`src/rtl/unsigned_radix_divider_pkg.sv`:
```
// rtl/unsigned_radix_divider_pkg.sv - shared types and sizing helpers for the radix divider
package unsigned_radix_divider_pkg;

    typedef enum logic [1:0] {
        IDLE   = 2'd0,
        DIVIDE = 2'd1,
        DONE   = 2'd2
    } divider_state_t;

    // Width of the iteration counter and of the CLZ inputs.
    function automatic int div_count_w(input int data_width);
        return $clog2(data_width);
    endfunction

endpackage

```
`src/rtl/unsigned_radix_divider_if.sv`:
```
// rtl/unsigned_radix_divider_if.sv - requester/divider handshake and operand bundle
// master: requester side (drives start, operands, abort; receives ready, done, results)
// slave : divider side
interface unsigned_radix_divider_if #(
    parameter int DATA_WIDTH = 32
);
    import unsigned_radix_divider_pkg::*;

    localparam int CLZ_W = div_count_w(DATA_WIDTH);

    logic                  start;
    logic [DATA_WIDTH-1:0] dividend;
    logic [CLZ_W-1:0]      dividend_CLZ;
    logic [DATA_WIDTH-1:0] divisor;
    logic [CLZ_W-1:0]      divisor_CLZ;
    logic                  divisor_is_zero;
    logic                  abort;
    logic                  ready;
    logic                  done;
    logic [DATA_WIDTH-1:0] quotient;
    logic [DATA_WIDTH-1:0] remainder;

    modport master (
        output start, dividend, dividend_CLZ, divisor, divisor_CLZ, divisor_is_zero, abort,
        input  ready, done, quotient, remainder
    );

    modport slave (
        input  start, dividend, dividend_CLZ, divisor, divisor_CLZ, divisor_is_zero, abort,
        output ready, done, quotient, remainder
    );

endinterface

```
`src/rtl/unsigned_radix_divider_radix_digit_select.sv`:
```
// rtl/unsigned_radix_divider_radix_digit_select.sv - one quotient digit and partial remainder per call
// rem_i   : current partial remainder
// d_i     : aligned divisor for this digit position
// digit_o : largest k with k*d_i <= rem_i
// rem_o   : rem_i - digit_o*d_i
module radix_digit_select #(
    parameter int DATA_WIDTH = 32,
    parameter int RADIX_BITS = 2
) (
    input  logic [DATA_WIDTH-1:0]            rem_i,
    input  logic [DATA_WIDTH+RADIX_BITS-2:0] d_i,
    output logic [RADIX_BITS-1:0]            digit_o,
    output logic [DATA_WIDTH-1:0]            rem_o
);

    localparam int DW  = DATA_WIDTH + RADIX_BITS - 1;
    localparam int XW  = DW + RADIX_BITS;
    localparam int NUM = (1 << RADIX_BITS) - 1;

    logic [XW-1:0] mult [1:NUM];
    logic [XW-1:0] sel;

    always_comb begin
        // Multiples built by shift (even) and add (odd) so no multiplier is inferred.
        for (int j = 1; j <= NUM; j++) begin
            if (j == 1) begin
                mult[j] = XW'(d_i);
            end else if ((j % 2) == 0) begin
                mult[j] = mult[j/2] << 1;
            end else begin
                mult[j] = mult[j-1] + mult[1];
            end
        end

        // Multiples rise with j, so the last passing compare is the largest digit.
        digit_o = '0;
        sel     = '0;
        for (int j = 1; j <= NUM; j++) begin
            if (mult[j] <= XW'(rem_i)) begin
                digit_o = RADIX_BITS'(j);
                sel     = mult[j];
            end
        end

        rem_o = DATA_WIDTH'(XW'(rem_i) - sel);
    end

endmodule

```
`src/rtl/unsigned_radix_divider.sv`:
```
// rtl/unsigned_radix_divider.sv - iterative unsigned divider retiring RADIX_BITS quotient bits per cycle
// clk    : clock
// rst    : asynchronous active-high reset
// div_if : slave side of the requester handshake (start/abort/operands in, ready/done/results out)
module unsigned_radix_divider
    import unsigned_radix_divider_pkg::*;
#(
    parameter int DATA_WIDTH = 32,
    parameter int RADIX_BITS = 2
) (
    input  logic                      clk,
    input  logic                      rst,
    unsigned_radix_divider_if.slave   div_if
);

    localparam int DIV_COUNT_W = div_count_w(DATA_WIDTH);
    localparam int DW          = DATA_WIDTH + RADIX_BITS - 1;
    // Dividing by RADIX_BITS (1 or 2) is a shift by 0 or 1.
    localparam int RSH         = (RADIX_BITS == 2) ? 1 : 0;

    divider_state_t         state_q, state_d;
    logic [DIV_COUNT_W-1:0] count_q, count_d;
    logic [DW-1:0]          d_q, d_d;
    logic [DATA_WIDTH-1:0]  rem_q, rem_d;
    logic [DATA_WIDTH-1:0]  q_q, q_d;

    logic [RADIX_BITS-1:0]  digit;
    logic [DATA_WIDTH-1:0]  rem_next;
    logic                   accept;
    logic [DIV_COUNT_W-1:0] shift;
    logic [DIV_COUNT_W-1:0] iters;

    radix_digit_select #(
        .DATA_WIDTH (DATA_WIDTH),
        .RADIX_BITS (RADIX_BITS)
    ) u_digit (
        .rem_i   (rem_q),
        .d_i     (d_q),
        .digit_o (digit),
        .rem_o   (rem_next)
    );

    assign div_if.ready     = (state_q != DIVIDE);
    assign div_if.done      = (state_q == DONE);
    assign div_if.quotient  = q_q;
    assign div_if.remainder = rem_q;

    assign accept = div_if.start && (state_q != DIVIDE) && !div_if.abort;

    // Only meaningful on the normal path, where divisor_CLZ >= dividend_CLZ.
    // iters = C-1 = floor(shift / RADIX_BITS); initial alignment is iters*RADIX_BITS.
    assign shift = div_if.divisor_CLZ - div_if.dividend_CLZ;
    assign iters = shift >> RSH;

    always_comb begin
        state_d = state_q;
        count_d = count_q;
        d_d     = d_q;
        rem_d   = rem_q;
        q_d     = q_q;

        case (state_q)
            IDLE, DONE: begin
                if (accept) begin
                    rem_d = div_if.dividend;
                    if (div_if.divisor_is_zero) begin
                        q_d     = '1;
                        state_d = DONE;
                    end else if (div_if.divisor_CLZ < div_if.dividend_CLZ) begin
                        q_d     = '0;
                        state_d = DONE;
                    end else begin
                        q_d     = '0;
                        count_d = iters;
                        d_d     = DW'(div_if.divisor) << (iters << RSH);
                        state_d = DIVIDE;
                    end
                end else begin
                    state_d = IDLE;
                end
            end
            DIVIDE: begin
                rem_d = rem_next;
                q_d   = (q_q << RADIX_BITS) | DATA_WIDTH'(digit);
                d_d   = d_q >> RADIX_BITS;
                if (count_q == '0) begin
                    state_d = DONE;
                end else begin
                    count_d = count_q - DIV_COUNT_W'(1);
                end
            end
            default: state_d = IDLE;
        endcase

        // Flush wins from any state; a DONE result is already visible this cycle.
        if (div_if.abort) begin
            state_d = IDLE;
        end
    end

    always_ff @(posedge clk or posedge rst) begin
        if (rst) begin
            state_q <= IDLE;
            count_q <= '0;
            d_q     <= '0;
            rem_q   <= '0;
            q_q     <= '0;
        end else begin
            state_q <= state_d;
            count_q <= count_d;
            d_q     <= d_d;
            rem_q   <= rem_d;
            q_q     <= q_d;
        end
    end

endmodule
```
`src/flat_wrapper.sv`:
```
// flat-port wrapper written by rule: the top's interface ports become plain ports
module unsigned_radix_divider_flat import unsigned_radix_divider_pkg::*;
#(
    parameter int DATA_WIDTH = 32,
    parameter int RADIX_BITS = 2
)
  (clk, rst, div_if_start, div_if_dividend, div_if_dividend_CLZ, div_if_divisor, div_if_divisor_CLZ, div_if_divisor_is_zero, div_if_abort, div_if_ready, div_if_done, div_if_quotient, div_if_remainder);
  unsigned_radix_divider_if #(.DATA_WIDTH(DATA_WIDTH)) div_if_i ();
  input  logic clk;
  input  logic rst;
  input wire logic [$bits(div_if_i.start)-1:0] div_if_start;
  input wire logic [$bits(div_if_i.dividend)-1:0] div_if_dividend;
  input wire logic [$bits(div_if_i.dividend_CLZ)-1:0] div_if_dividend_CLZ;
  input wire logic [$bits(div_if_i.divisor)-1:0] div_if_divisor;
  input wire logic [$bits(div_if_i.divisor_CLZ)-1:0] div_if_divisor_CLZ;
  input wire logic [$bits(div_if_i.divisor_is_zero)-1:0] div_if_divisor_is_zero;
  input wire logic [$bits(div_if_i.abort)-1:0] div_if_abort;
  output wire logic [$bits(div_if_i.ready)-1:0] div_if_ready;
  output wire logic [$bits(div_if_i.done)-1:0] div_if_done;
  output wire logic [$bits(div_if_i.quotient)-1:0] div_if_quotient;
  output wire logic [$bits(div_if_i.remainder)-1:0] div_if_remainder;
  assign div_if_i.start = div_if_start;
  assign div_if_i.dividend = div_if_dividend;
  assign div_if_i.dividend_CLZ = div_if_dividend_CLZ;
  assign div_if_i.divisor = div_if_divisor;
  assign div_if_i.divisor_CLZ = div_if_divisor_CLZ;
  assign div_if_i.divisor_is_zero = div_if_divisor_is_zero;
  assign div_if_i.abort = div_if_abort;
  assign div_if_ready = div_if_i.ready;
  assign div_if_done = div_if_i.done;
  assign div_if_quotient = div_if_i.quotient;
  assign div_if_remainder = div_if_i.remainder;
  unsigned_radix_divider #(.DATA_WIDTH(DATA_WIDTH), .RADIX_BITS(RADIX_BITS)) u_core (.clk(clk), .rst(rst), .div_if(div_if_i));
endmodule
```
`config.mk`:
```
export PLATFORM = asap7
export DESIGN_NAME = unsigned_radix_divider_flat
export DESIGN_NICKNAME = d
export VERILOG_FILES = /design/src/rtl/unsigned_radix_divider_pkg.sv /design/src/rtl/unsigned_radix_divider_if.sv /design/src/rtl/unsigned_radix_divider_radix_digit_select.sv /design/src/rtl/unsigned_radix_divider.sv /design/src/flat_wrapper.sv
export SDC_FILE = /design/constraint.sdc
export NUM_CORES = 1
export LEC_CHECK = 0
export ABC_CLOCK_PERIOD_IN_PS = 1775
export CORE_MARGIN = 1
export CORE_UTILIZATION = 47
export CORNER = WC
export DETAILED_ROUTE_END_ITERATION = 8
export DONT_BUFFER_PORTS = 1
export GPL_TIMING_DRIVEN = 0
export PLACE_DENSITY = 0.6
export SLEW_MARGIN = 20
export SYNTH_ARGS = -nofsm -noshare
export SYNTH_HDL_FRONTEND = slang
export SYNTH_HIERARCHICAL = 1
export SYNTH_MINIMUM_KEEP_SIZE = 0
export SYNTH_SLANG_ARGS = --single-unit
```
`constraint.sdc`:
```
# times in ps, capacitances in fF
create_clock -name clk -period 1775 [get_ports clk]
set_input_delay 266.25 -clock clk [delete_from_list [all_inputs] [get_ports clk]]
set_output_delay 266.25 -clock clk [all_outputs]
set_load 0.5 [all_outputs]
```
## After elaboration in Yosys (flattened, before gate mapping)

Index checks and enable logic that the tools add are counted.

| cells by class | value |
|---|---|
| add/subtract/negate cells | 4 |
| shifts and indexed selects | 1 |
| bitwise logic cells | 1 |
| eq/ne operators | 8 |
| reduce and logical (&&, ||, !) cells | 10 |
| muxes and demuxes | 26 |
| magnitude comparators | 4 |

Operators with widths:

| cell | number |
|---|---|
| $mux 32 | 6 |
| $pmux 32 s2 | 2 |
| $mux 33 | 3 |
| $pmux 33 s2 | 1 |
| $add 34x33->35 | 1 |
| $le 35x32->1 | 1 |
| $le 34x32->1 | 1 |
| $le 33x32->1 | 1 |
| $shl 32x5->33 | 1 |
| $or 32x2->32 | 1 |
| $sub 32x32->32 | 1 |
| $mux 5 | 4 |
| $mux 2 | 7 |
| $pmux 5 s2 | 1 |
| $ne 2x2->1 const B | 3 |
| $logic_not 5->1 | 1 |
| $lt 5x5->1 | 1 |
| $reduce_and 5->1 | 1 |
| $sub 5x1->5 const B | 1 |
| $sub 5x5->5 | 1 |
| $ne 2x1->1 const B | 2 |
| $pmux 2 s2 | 1 |
| $reduce_and 4->1 | 1 |
| $ne 3x2->1 const B | 1 |
| 9 further kinds | 10 |

| word-level totals | value |
|---|---|
| word-level logic and storage cells | 59 |
| output and inout port bits | 66 |
| input port bits | 79 |
| flip-flop bits (word level) | 104 |

## Depth between registers and ports, before layout

Gate-level depths: netlist of the first run.

| depth | value |
|---|---|
| depth after elaboration | 6 |
| mapped depth | 35 |
| mapped depth without buffers | 31 |

## Modules after synthesis

Netlist of the first run, hierarchy kept.

Modules (own cells, without submodules):

| module | sequential area each (um^2) | cells an instance | instances | area each (um^2) |
|---|---|---|---|---|
| radix_digit_select | 0.000 | 1223 | 1 | 135.915 |
| unsigned_radix_divider | 39.424 | 933 | 1 | 114.438 |

## Worst setup path before layout of the first run

No wires, ideal clock.

| path | value |
|---|---|
| kind | reg-to-reg |
| start point | register u_core.d_q[0] |
| end point | register u_core.rem_q[30], in the netlist u_core/div_if.remainder[30] |
| clock period less this slack | 1572.4 ps |
| data required time | 1740.2 ps |
| buffers on the path | 4 |
| path slack | 202.6 ps |
| setup time | 34.8 ps |
| cell stages (with the launch flop) | 35 |
| data arrival time | 1537.6 ps |
| path through | DFFASRHQNx1 -> INVx1 -> INVx2 -> OR4x1 -> AO221x2 -> AO221x1 -> BUFx2 -> NAND2x1 -> XNOR2x2 -> XNOR2x2 -> OR5x1 -> OA221x2 -> OA211x2 -> BUFx6f -> BUFx6f -> OR3x1 -> BUFx2 -> AND2x2 -> FAx1 -> OR2x2 -> OA31x2 -> AO211x2 -> AO21x1 -> AOI221x1 -> OA22x2 -> OA21x2 -> NOR2x1 -> AOI221x1 -> OA21x2 -> OA21x2 -> XNOR2x1 -> AND3x1 -> AO21x1 -> AND2x2 -> AO21x1 |

| on the way | value |
|---|---|
| longest elaborated chain between the ends | 6 |
| elaborated cells between the ends (all ways) | 9 |
| classes of those cells | add/sub: 2; order compare: 3; mux: 4 |

RTL lines:

| what | RTL line | source |
|---|---|---|
| start, declared | unsigned_radix_divider.sv:23 | `logic [DW-1:0] d_q, d_d;` |
| start signal, assigned | unsigned_radix_divider.sv:105 | `d_q <= '0;` |
| start signal, assigned | unsigned_radix_divider.sv:111 | `d_q <= d_d;` |
| branches (longest 3 deep; another with $add 34x33->35) | n/a |  |
| $mux 32 * | unsigned_radix_divider_radix_digit_select.sv:39 | `if (mult[j] <= XW'(rem_i)) begin` |
| $sub 32x32->32 * | unsigned_radix_divider_radix_digit_select.sv:45 | `rem_o = DATA_WIDTH'(XW'(rem_i) - sel);` |
| named net u_core.rem_next[30] | unsigned_radix_divider.sv:28 | `logic [DATA_WIDTH-1:0] rem_next;` |
| $pmux 32 s2 * | unsigned_radix_divider.sv:62 | `case (state_q)` |
| end signal, assigned | unsigned_radix_divider.sv:112 | `rem_q <= rem_d;` |
| end, declared | unsigned_radix_divider.sv:24 | `logic [DATA_WIDTH-1:0] rem_q, rem_d;` |

Mark *: on every way through the listed nets, which the timed path passes.
A chain may end at the register's enable or synchronous reset.

## Worst setup path after layout of the first run

| path | value |
|---|---|
| start point | register u_core.d_q[24] |
| end point | register u_core.rem_q[30], in the netlist u_core/div_if.remainder[30] |

Same word-level chain as after synthesis.

==> run summary, run 1 <==
Clock root cell: BUFx8
Share of layout cells above drive strength 1: 0.363
Slew of the pin with the lowest slew margin: 171 ps
P_sw: 0.480 mW
Non-filler instance count after layout: 2451
Share of power burned in registers: 0.085
Worst R2R Start: u_core/d_q[24]
Crit path launch type: register
Chip width: 25.1 um
M2 WL: 2.59 mm
Max-slew violations: 0
Clk pin slew, worst setup/hold paths: 34 ps
Fin crit period: 1702 ps
Switching share of power: 0.467
Avg Synthesized Cell Area: 0.116 um^2
Fraction of registers with async set/reset: 1.00
Distinct cells, synth: 54
Rows: 85
Kind of critical path: reg -> reg
Vias in the first global route: 19023
Die ar.: 629 um^2
CTS H-tree lvls: 3
Setup ws final: 72.8 ps
Kind of end point of the critical path: register
Total I/O pin count: 145
Fin. Hold Viols: 0
Critical path fanouts, max: 10
Worst VDD drop: 1.09 mV
Fill count: 2963
Power Density: 3890 nW/um^2
Clk_skew: 7.85 ps
Antenna-violating nets left: 0
Pre-CTS WS: 13.6 ps
Routed wire length per instance: 2.89 um
Hold/Removal Path Class: reg -> reg
# DRC: 0
Antenna Cells: 0
Clock Latency Late Sink: 90 ps
Worst Hold End: u_core/d_q[30]
Via density: 8.71
Initial DRT Pass Iterations: 4
CTS sink cnt: 104
Synth warn: 34
Cts bufs inserted: 9
Post-synth top area share: 0.157
Total number of vias: 21343
Area of the multi-input gates: 186 um^2
Initial DRC Count: 670
Largest net degree at the start of global routing: 32
Worst Hold Path Cells: 1
First-pass GRT wire length: 10.5 mm
HPWL after DPL: 5.88 mm
M4 wire len: 632 um
GRT Residual Overflow: 0
Register area: 39.4 um^2
Max-cap violations: 0
Synthesized cell area: 250 um^2
Clk buf depth: 2
Final Setup Violations: 0
Area Growth Syn to Fin: 5.60%
Ranking of synthesized cells by area: DFFASRHQNx1 (16%), AO21x1 (8.4%), XNOR2x2 (7.7%), AND2x2 (5.9%), BUFx2 (4.2%)
Status: complete, no violations
FF-to-FF setup slack: 73 ps
Hold Worst Slack: 84.2 ps
Post-Syn Instances: 2156
M3 wire length: 3.56 mm
R2R depth: 34
Core footprint: 528 um^2
Crit-path most repeated cell: OA21x2
Hold wc startpoint: u_core/d_q[30]
Ys flop type: DFFASRHQNx1
Inst Count DP: 2432
Reg2reg end: u_core/div_if.remainder[30]
Slew HR: 0.464
All-layer global routing usage: 0.134
Final nets: 2358
Final TNS setup: 0 ps
Fmax: 0.587 GHz
Initial Utilization: 0.474
Crit-path slowest cell: DFFASRHQNx1
Crit path largest cell delay: 102 ps
CP required: 1836 ps
Internal: 0.545 mW
Post-Route WL: 7.07 mm
Sequential share of the synthesized area: 0.157
Period utilization: 0.959
Area leader, netlist: DFFASRHQNx1
TritonCTS clock tree: done
Share of total power in combinational logic: 0.874
Port bufs: 0
RSZ-0062 raised after global routing: false
Clock network fraction of design power: 0.041
FF+latch count, synth: 104
Lkg Pwr: 2710 nW
Placer Congestion: 0.658
Chip Height: 25.1 um
Arr. time, crit path: 1764 ps
-- worst max-delay path by stage --
stage	endpoint	cells past startpoint	slack, ps	from
floorplan	u_core/div_if.remainder[30]	34	203	u_core/d_q[0]
global placement	u_core/div_if.remainder[30]	34	25	u_core/d_q[24]
detailed placement	u_core/div_if.remainder[30]	34	14	u_core/d_q[24]
CTS	u_core/div_if.remainder[30]	34	7	u_core/d_q[24]
global route	u_core/div_if.remainder[30]	34	22	u_core/d_q[24]
finish	u_core/div_if.remainder[30]	34	73	u_core/d_q[24]
-- flip-flops by register name, indices dropped and copies added (netlist names) --
register,cells
u_core/d_q,33
u_core/div_if.quotient,32
u_core/count_q,5
u_core/div_if.remainder,32
u_core/state_q,2
-- final cells by class --
cell class	count	share of cell area
buffer	190	0.0585
clock buffer	9	0.00596
tap	170	0.0188
timing repair buffer	6	0.00425
sequential	104	0.149
tie	104	0.0172
inverter	216	0.0370
clock inverter	7	0.00678
multi-input combinational	1645	0.702
-- synth_stat cells (4+ instances only) --
cell type,n
OA22x2,15
MAJx2,45
AOI211x1,13
DFFASRHQNx1,104
BUFx6f,9
NOR2x1,43
AND4x1,54
AO22x1,45
AND5x1,6
AOI22x1,27
INVx3,4
AOI21x1,28
XNOR2x2,120
BUFx2,143
OA222x2,6
XOR2x2,39
INVx1,201
AO21x1,240
AO211x2,8
AO221x1,53
BUFx4f,7
INVx2,11
OA21x2,72
NOR3x1,14
OAI21x1,57
NAND3x1,13
AOI221x1,14
OA211x2,41
OA31x2,19
OR5x1,34
AND3x1,103
AO31x2,7
OAI22x1,5
AO32x1,27
XNOR2x1,4
OR2x2,44
AND2x2,168
OR3x1,100
OR4x1,75
NAND2x1,87
BUFx3,28
-- what timing repair did --
item	4_1_cts	5_1_grt
resized for setup	0	1
setup buffers	0	3
hold buffers	0	0
setup endpoints to repair	0	4
-- cells by family after synthesis --
logic type      share of synthesized area
simple gates                        0.281
compound gates                      0.330
buf+inv                             0.101
xor+xnor                            0.105
flops                               0.157
fa+ha+maj                          0.0260
other cells                      0.000175
-- layout by cell type (no fill, tap or decap), types with 7 or more instances in the layout --
master       Yosys  layout
XNOR2x2        120     120
NOR2x1          43      43
NOR3x1          14      14
OA31x2          19      19
AO211x2          8       8
AOI211x1        13      13
NAND2x1         87      87
AOI22x1         27      27
DFFASRHQNx1    104     104
AO31x2           7       7
OR2x2           44      44
OR4x1           75      75
BUFx8            0       9
INVx2           11      12
BUFx2          143     146
OAI21x1         57      57
AO22x1          45      45
AND4x1          54      54
OR5x1           34      34
AO221x1         53      53
NAND3x1         13      13
TIEHIx1          1     104
XOR2x2          39      39
OA22x2          15      15
AO32x1          27      27
AO21x1         240     240
OA211x2         41      41
OA21x2          72      72
AOI21x1         28      28
OR3x1          100     100
AND3x1         103     103
MAJx2           45      45
BUFx6f           9       9
INVx1          201     199
AOI221x1        14      14
AND2x2         168     168
BUFx4f           7       7
BUFx3           28      28
-- metal layers --
metal | GRT usage | part of all wire | up-vias
M6 | 0 | 0 | 0
M4 | 0.0351 | 0.089 | 183
M7 | 0 | 0 | -
M1 | - | - | 7943
M3 | 0.286 | 0.50 | 1308
M5 | 0.0347 | 0.041 | 2
M2 | 0.291 | 0.37 | 11907
-- through the flow --
step | total power, mW | cell area (um^2) | util
after floorplan | 0.879 | 255 | -
after global placement | 0.972 | 260 | 0.492
after detailed placement | 0.978 | 261 | 0.494
after CTS | 1.02 | 264 | 0.500
after global routing | 1.07 | 264 | 0.501
final | 1.03 | 264 | 0.501
-- power groups by stage --
stage	Clock [mW]	Sequential, mW	Combinational [mW]
after floorplan	0	0.0877	0.791
after global placement	0	0.0891	0.883
after detailed placement	0	0.0888	0.889
after CTS	0.0429	0.0875	0.891
after global routing	0.0446	0.0884	0.934
final	0.0423	0.0875	0.897
-- worst max-delay path, delay by kind of cell, from the launching register on --
| family | cells | cell delay, ps |
|---|---|---|
| xor gates and xnor gates | 1 | 18 |
| buffers and inverters | 7 | 309 |
| AOI/OAI and AO/OA | 15 | 664 |
| adders and majority gates | 1 | 36 |
| and+or+nand+nor | 10 | 533 |
| DFF | 1 | 102 |
No activity file was read; power rests on OpenSTA's default activity.
==> run 2: changes to the inputs <==
--- a/config.mk
+++ b/config.mk
@@ -7,15 +7,13 @@
 export LEC_CHECK = 0
 export ABC_CLOCK_PERIOD_IN_PS = 1775
 export CORE_MARGIN = 1
-export CORE_UTILIZATION = 47
+export CORE_UTILIZATION = 55
 export CORNER = WC
 export DETAILED_ROUTE_END_ITERATION = 8
 export DONT_BUFFER_PORTS = 1
 export GPL_TIMING_DRIVEN = 0
-export PLACE_DENSITY = 0.6
+export PLACE_DENSITY = 0.69
 export SLEW_MARGIN = 20
 export SYNTH_ARGS = -nofsm -noshare
 export SYNTH_HDL_FRONTEND = slang
-export SYNTH_HIERARCHICAL = 1
-export SYNTH_MINIMUM_KEEP_SIZE = 0
 export SYNTH_SLANG_ARGS = --single-unit
==> run 2 against run 1 <==
Effect of this change: wire length about the same; first-iteration DRC count fell by 4.3%; sequential share of layout area rose by 0.85 points; clock-buffer cell count up 1; non-clock buffer count shrank 9; global-route usage rose by 2.8 points; setup slack better by 36 ps; final area down 5.4%; flip-flop and latch count stayed put; via count decreased by 1.3%.
==> run summary, run 2 <==
Kind of critical path: reg -> reg (unchanged)
Pre-CTS WS: 132 ps (was 13.6 ps)
Fin crit period: 1667 ps (was 1702 ps)
Initial Utilization: 0.558 (was 0.474)
Max-cap violations: 0 (unchanged)
Crit path launch type: register (unchanged)
HPWL after DPL: 5.81 mm (was 5.88 mm)
Initial DRT Pass Iterations: 6 (was 4)
Largest register FFs: 33 (unchanged)
Crit path largest cell delay: 122 ps (was 102 ps)
DP Area: 248 um^2 (was 261 um^2)
Slew of the pin with the lowest slew margin: 223 ps (was 171 ps)
Commonest cells in the netlist: AO21x1 (177), INVx1 (158), BUFx2 (155) (was AO21x1 (240), INVx1 (201), AND2x2 (168))
Ranking of synthesized cells by area: DFFASRHQNx1 (17%), OA211x2 (6.8%), AO21x1 (6.5%), XNOR2x2 (6.3%), AOI21x1 (6.1%) (was DFFASRHQNx1 (16%), AO21x1 (8.4%), XNOR2x2 (7.7%), AND2x2 (5.9%), BUFx2 (4.2%))
Synthesized-area fraction occupied by xor and xnor cells: 0.0942 (was 0.105)
Crit-path most repeated cell: AO21x1 (was OA21x2)
Clk_skew: 12.0 ps (was 7.85 ps)
# DRC: 0 (unchanged)
Largest family of logic cells by synthesized area: compound AO/OA/AOI/OAI gates (unchanged)
Post-CTS setup buffer count: 0 (unchanged)
Clk buf depth: 2 (unchanged)
Synthesized cell area: 238 um^2 (was 250 um^2)
Via density: 9.19 (was 8.71)
CTS H-tree lvls: 3 (unchanged)
Worst Hold Path Cells: 1 (unchanged)
Antenna Cells: 0 (unchanged)
Critical path fanouts, max: 10 (unchanged)
Most frequent cells in the layout: AO21x1 (177), INVx1 (157), BUFx2 (155) (was AO21x1 (240), INVx1 (199), AND2x2 (168))
Max-slew violations: 0 (unchanged)
Post-synth top area share: 0.166 (was 0.157)
Placer Congestion: 0.647 (was 0.658)
Crit-path slowest cell: DFFASRHQNx1 (unchanged)
Chip Height: 22.8 um (was 25.1 um)
Antenna-violating nets left: 0 (unchanged)
Port bufs: 0 (unchanged)
Kind of end point of the critical path: register (unchanged)
Core footprint: 426 um^2 (was 528 um^2)
Arr. time, crit path: 1754 ps (was 1764 ps)
Largest delay share family, worst path: compound AO/OA/AOI/OAI gates (unchanged)
Simple-gate share of the synthesized area: 0.224 (was 0.281)
Most common cell in the netlist: AO21x1 (unchanged)
Post-Route WL: 7.07 mm (about the same)
Die ar.: 519 um^2 (was 629 um^2)
Ys flop type: DFFASRHQNx1 (unchanged)
Chip width: 22.8 um (was 25.1 um)
Commonest non-fill, non-tap cell in the layout: AO21x1 (unchanged)
Routed wire length per instance: 3.08 um (was 2.89 um)
Non-filler instance count after layout: 2293 (was 2451)
All-layer global routing usage: 0.161 (was 0.134)
Worst Hold End: u_core.count_q[4] (was u_core/d_q[30])
Fin area: 250 um^2 (was 264 um^2)
CP required: 1863 ps (was 1836 ps)
Hold-fix buffers at CTS: 0 (unchanged)
Status: complete, no violations (unchanged)
Biggest register: u_core.d_q (was u_core/d_q)
Crit path buf inv count: 5 (was 7)
Area Growth Syn to Fin: 5.24% (was 5.60%)
Rows: 76 (was 85)
Clock Latency Late Sink: 113 ps (was 90 ps)
Total I/O pin count: 145 (unchanged)
Inst Count DP: 2277 (was 2432)
Period utilization: 0.939 (was 0.959)
Clock root cell: BUFx4 (was BUFx8)
GRT Residual Overflow: 0 (unchanged)
Reg2reg end: u_core.div_if.remainder[30] (was u_core/div_if.remainder[30])
Avg Synthesized Cell Area: 0.118 um^2 (was 0.116 um^2)
Worst R2R Start: u_core.d_q[4] (was u_core/d_q[24])
Cts bufs inserted: 9 (unchanged)
Final nets: 2220 (was 2358)
Area leader, netlist: DFFASRHQNx1 (unchanged)
Post-synthesis adder-cell area fraction: 0.0242 (was 0.0260)
Slew HR: 0.305 (was 0.464)
Fraction of registers with async set/reset: 1.00 (unchanged)
TritonCTS clock tree: done (unchanged)
RSZ-0062 raised after global routing: false (unchanged)
Post-Syn Instances: 2018 (was 2156)
CTS-repair resized insts: 0 (unchanged)
Fmax: 0.600 GHz (was 0.587 GHz)
Sequential share of the synthesized area: 0.166 (was 0.157)
CTS sink cnt: 104 (unchanged)
Compound-gate portion of the synthesized area: 0.401 (was 0.330)
First-pass GRT wire length: 10.3 mm (was 10.5 mm)
Vias in the first global route: 17772 (was 19023)
Clk pin slew, worst setup/hold paths: 58 ps (was 34 ps)
Largest net degree at the start of global routing: 29 (was 32)
Hold/Removal Path Class: reg -> reg (unchanged)
FF-to-FF setup slack: 108 ps (was 73 ps)
Initial DRC Count: 641 (was 670)
Final TNS setup: 0 ps (unchanged)
FF+latch count, synth: 104 (unchanged)
Total number of vias: 21065 (was 21343)
Hold wc startpoint: u_core.count_q[4] (was u_core/d_q[30])
R2R depth: 30 (was 34)
Share of layout cells above drive strength 1: 0.403 (was 0.363)
Synth warn: 1 (was 34)
Final Setup Violations: 0 (unchanged)
Fin. Hold Viols: 0 (unchanged)
Setup ws final: 108 ps (was 72.8 ps)
Distinct cells, synth: 48 (was 54)
[run 2: routing by layer]
metal | wire length [um] | global-route usage | part of all wire | vias to the layer above
M7 | 4 | 0.000877 | 0.00057 | -
M6 | 0 | 0 | 0 | 2
M5 | 263 | 0.0383 | 0.037 | 2
M4 | 1050 | 0.0535 | 0.15 | 210
M3 | 3300 | 0.316 | 0.47 | 1786
M2 | 2450 | 0.379 | 0.35 | 11639
M1 | - | - | - | 7426
[run 2: area by class of cell]
type                       instances  area (um^2)
multi-input combinational       1565          177
fill                            2482          175
sequential                       104         39.4
buffer                           183         14.1
inverter                         165         7.36
tie                              104         4.55
tap                              152         4.43
timing repair buffer               4         1.28
clock buffer                      10         1.12
clock inverter                     6         1.06
[run 2: kinds of logic (layout without fill, tap and decap cells)]
kind of cell             after synthesis  count (layout)
adder cells (fa/ha/maj)               41              41
AND/OR/NAND/NOR                      576             576
buffers and inverters                348             368
flip-flops                           104             104
other                                  1             104
AO/OA/AOI/OAI                        809             809
XOR/XNOR                             139             139
[run 2: worst max-delay path by stage]
| stage | from | to | slack [ps] | depth (start not counted) |
|---|---|---|---|---|
| after global placement | u_core.d_q[4] | u_core.div_if.remainder[30] | 141 | 30 |
| after detailed placement | u_core.d_q[4] | u_core.div_if.remainder[30] | 132 | 30 |
| after global routing | u_core.d_q[4] | u_core.div_if.remainder[30] | 63 | 30 |
| final | u_core.d_q[4] | u_core.div_if.remainder[30] | 108 | 30 |
| after floorplan | u_core.d_q[4] | u_core.div_if.remainder[30] | 289 | 30 |
| after CTS | u_core.d_q[4] | u_core.div_if.remainder[30] | 129 | 30 |
[run 2: per-stage QoR]
stage | util | hold WS, ps
5_1_grt | 0.588 | 85.6
3_3_place_gp | 0.579 | 81.1
4_1_cts | 0.588 | 80.7
6_report | 0.588 | 80.2
3_5_place_dp | 0.583 | 81.5
2_1_floorplan | - | 77.1
Power of run 2 is not shown: default switching activity piles up to over one toggle a cycle in this logic, so the estimate is an artifact.
==> run 3: changes to the inputs <==
--- a/config.mk
+++ b/config.mk
@@ -9,10 +9,13 @@
 export CORE_MARGIN = 1
 export CORE_UTILIZATION = 55
 export CORNER = WC
+export CTS_CLUSTER_DIAMETER = 5
 export DETAILED_ROUTE_END_ITERATION = 8
 export DONT_BUFFER_PORTS = 1
+export GPL_ROUTABILITY_DRIVEN = 0
 export GPL_TIMING_DRIVEN = 0
 export PLACE_DENSITY = 0.69
+export REMOVE_ABC_BUFFERS = 1
 export SLEW_MARGIN = 20
 export SYNTH_ARGS = -nofsm -noshare
 export SYNTH_HDL_FRONTEND = slang
==> run 3 against run 2 <==
Effect of this change: clock-buffer cell count decreased by 1; clock skew decreased by 0.52 ps; final area is 0.64% higher; critical path type unchanged; critical path depth fell by 3; setup slack worse by 29 ps; non-clock buffer count is 40 lower; die area unchanged; utilization is 0.37 points higher; via count shrank 3.2%; sequential share of layout area shrank 0.10 points; register-to-register slack worse by 29 ps; flip-flop and latch count did not move.
==> run summary, run 3 (synthesis results as in run 2) <==
Final nets: 2180 (was 2220)
Die ar.: 519 um^2 (unchanged)
Clock Latency Late Sink: 118 ps (was 113 ps)
Fin area: 252 um^2 (was 250 um^2)
RSZ-0062 raised after global routing: false (unchanged)
Total I/O pin count: 145 (unchanged)
Initial DRT Pass Iterations: 4 (was 6)
Crit-path most repeated cell: AO21x1 (unchanged)
Max-slew violations: 0 (unchanged)
Port bufs: 0 (unchanged)
Fin. Hold Viols: 0 (unchanged)
Antenna Cells: 0 (unchanged)
HPWL after DPL: 5.07 mm (was 5.81 mm)
# DRC: 0 (unchanged)
M4 Resource Use GR: 0.0430 (was 0.0535)
Fill count: 2412 (was 2482)
Kind of critical path: reg -> reg (unchanged)
Biggest register: u_core.d_q (unchanged)
CTS sink cnt: 104 (unchanged)
All-layer global routing usage: 0.143 (was 0.161)
Chip Height: 22.8 um (unchanged)
Clock root cell: BUFx4 (unchanged)
Fmax: 0.590 GHz (was 0.600 GHz)
GR Util M2: 0.341 (was 0.379)
Via density: 9.05 (was 9.19)
Post-CTS setup buffer count: 0 (unchanged)
First-pass GRT wire length: 9.46 mm (was 10.3 mm)
Final TNS setup: 0 ps (unchanged)
GRT Residual Overflow: 0 (unchanged)
Vias in the first global route: 17433 (was 17772)
Largest register FFs: 33 (unchanged)
Crit path launch type: register (unchanged)
Initial DRC Count: 557 (was 641)
CTS-repair resized insts: 0 (unchanged)
Chip width: 22.8 um (unchanged)
Routed wire length per instance: 2.79 um (was 3.08 um)
Final Setup Violations: 0 (unchanged)
Hold-fix buffers at CTS: 0 (unchanged)
Area of the multi-input gates: 177 um^2 (about the same)
Clk buf depth: 2 (unchanged)
CTS H-tree lvls: 3 (unchanged)
Crit path largest cell delay: 191 ps (was 122 ps)
Cts bufs inserted: 9 (unchanged)
Crit-path slowest cell: DFFASRHQNx1 (unchanged)
Most Crowded Layer GR: M2 (unchanged)
Slew HR: 0.219 (was 0.305)
Antenna-violating nets left: 0 (unchanged)
Share of layout cells above drive strength 1: 0.395 (was 0.403)
CP required: 1865 ps (was 1863 ps)
Hold/Removal Path Class: reg -> reg (unchanged)
Clk_skew: 11.5 ps (was 12.0 ps)
DP Area: 247 um^2 (was 248 um^2)
Critical path fanouts, max: 17 (was 10)
Status: complete, no violations (unchanged)
Core footprint: 426 um^2 (unchanged)
Largest net degree at the start of global routing: 46 (was 29)
Commonest non-fill, non-tap cell in the layout: AO21x1 (unchanged)
M3 GRT Util: 0.286 (was 0.316)
Total number of vias: 20394 (was 21065)
Initial Utilization: 0.558 (unchanged)
Rows: 76 (unchanged)
Most frequent cells in the layout: AO21x1 (173), INVx1 (154), NAND2x1 (146) (was AO21x1 (177), INVx1 (157), BUFx2 (155))
Register area: 39.4 um^2 (unchanged)
Fin crit period: 1696 ps (was 1667 ps)
Slew of the pin with the lowest slew margin: 250 ps (was 223 ps)
Kind of end point of the critical path: register (unchanged)
Period utilization: 0.955 (was 0.939)
Clk pin slew, worst setup/hold paths: 63 ps (was 58 ps)
Arr. time, crit path: 1786 ps (was 1754 ps)
Post-Route WL: 6.28 mm (was 7.07 mm)
TritonCTS clock tree: done (unchanged)
Max-cap violations: 0 (unchanged)
Area Growth Syn to Fin: 5.91% (was 5.24%)
==> run 3: critical path, delay by kind of cell, from the launching register on <==
family | cells | cell delay, ps
AO/OA/AOI/OAI | 15 | 743
AND/OR/NAND/NOR | 6 | 362
flip-flops | 1 | 191
buffers and inverters | 2 | 149
XOR/XNOR | 3 | 142
adder cells (fa/ha/maj) | 1 | 69
==> run 3: per-stage QoR <==
step                cells   util  setup slack, ps  hold WS (ps)
floorplan            1938      -             -231          77.2
global placement     2090  0.546             -520          80.7
detailed placement   2223  0.582             99.0          81.3
CTS                  2239  0.588             85.4          77.1
global route         2253  0.591             44.2          77.8
finish               2253  0.591             79.2          75.5
==> run 3: worst paths after layout <==
| path | startpoint | end | slack (ps) | depth (start not counted) |
|---|---|---|---|---|
| max | u_core.d_q[1] | u_core.div_if.remainder[30] | 79 | 27 |
| min | u_core.div_if.quotient[12] | u_core.div_if.quotient[14] | 76 | 1 |
| max reg2reg | u_core.d_q[1] | u_core.div_if.remainder[30] | 79 | 27 |
| min reg2reg | u_core.div_if.quotient[12] | u_core.div_if.quotient[14] | 76 | 1 |
| max in group asynchronous | rst | u_core.d_q[0] | 1478 | 3 |
| min in group asynchronous | rst | u_core.div_if.quotient[2] | 128 | 1 |
==> run 3: metal layers <==
layer / part of all wire / routed length, um
M2: 0.35 / 2200
M3: 0.48 / 3050
M4: 0.14 / 864
M5: 0.028 / 174
M6: 0 / 0
M7: 0 / 0
==> run 3: layout make-up <==
cell class,count,share of cell area
multi-input combinational,1565,0.703
sequential,104,0.157
timing repair buffer,147,0.0656
inverter,165,0.0295
tie,104,0.0181
tap,152,0.0176
clock inverter,7,0.00631
clock buffer,9,0.00365
Power of run 3 is left out for the same reason.
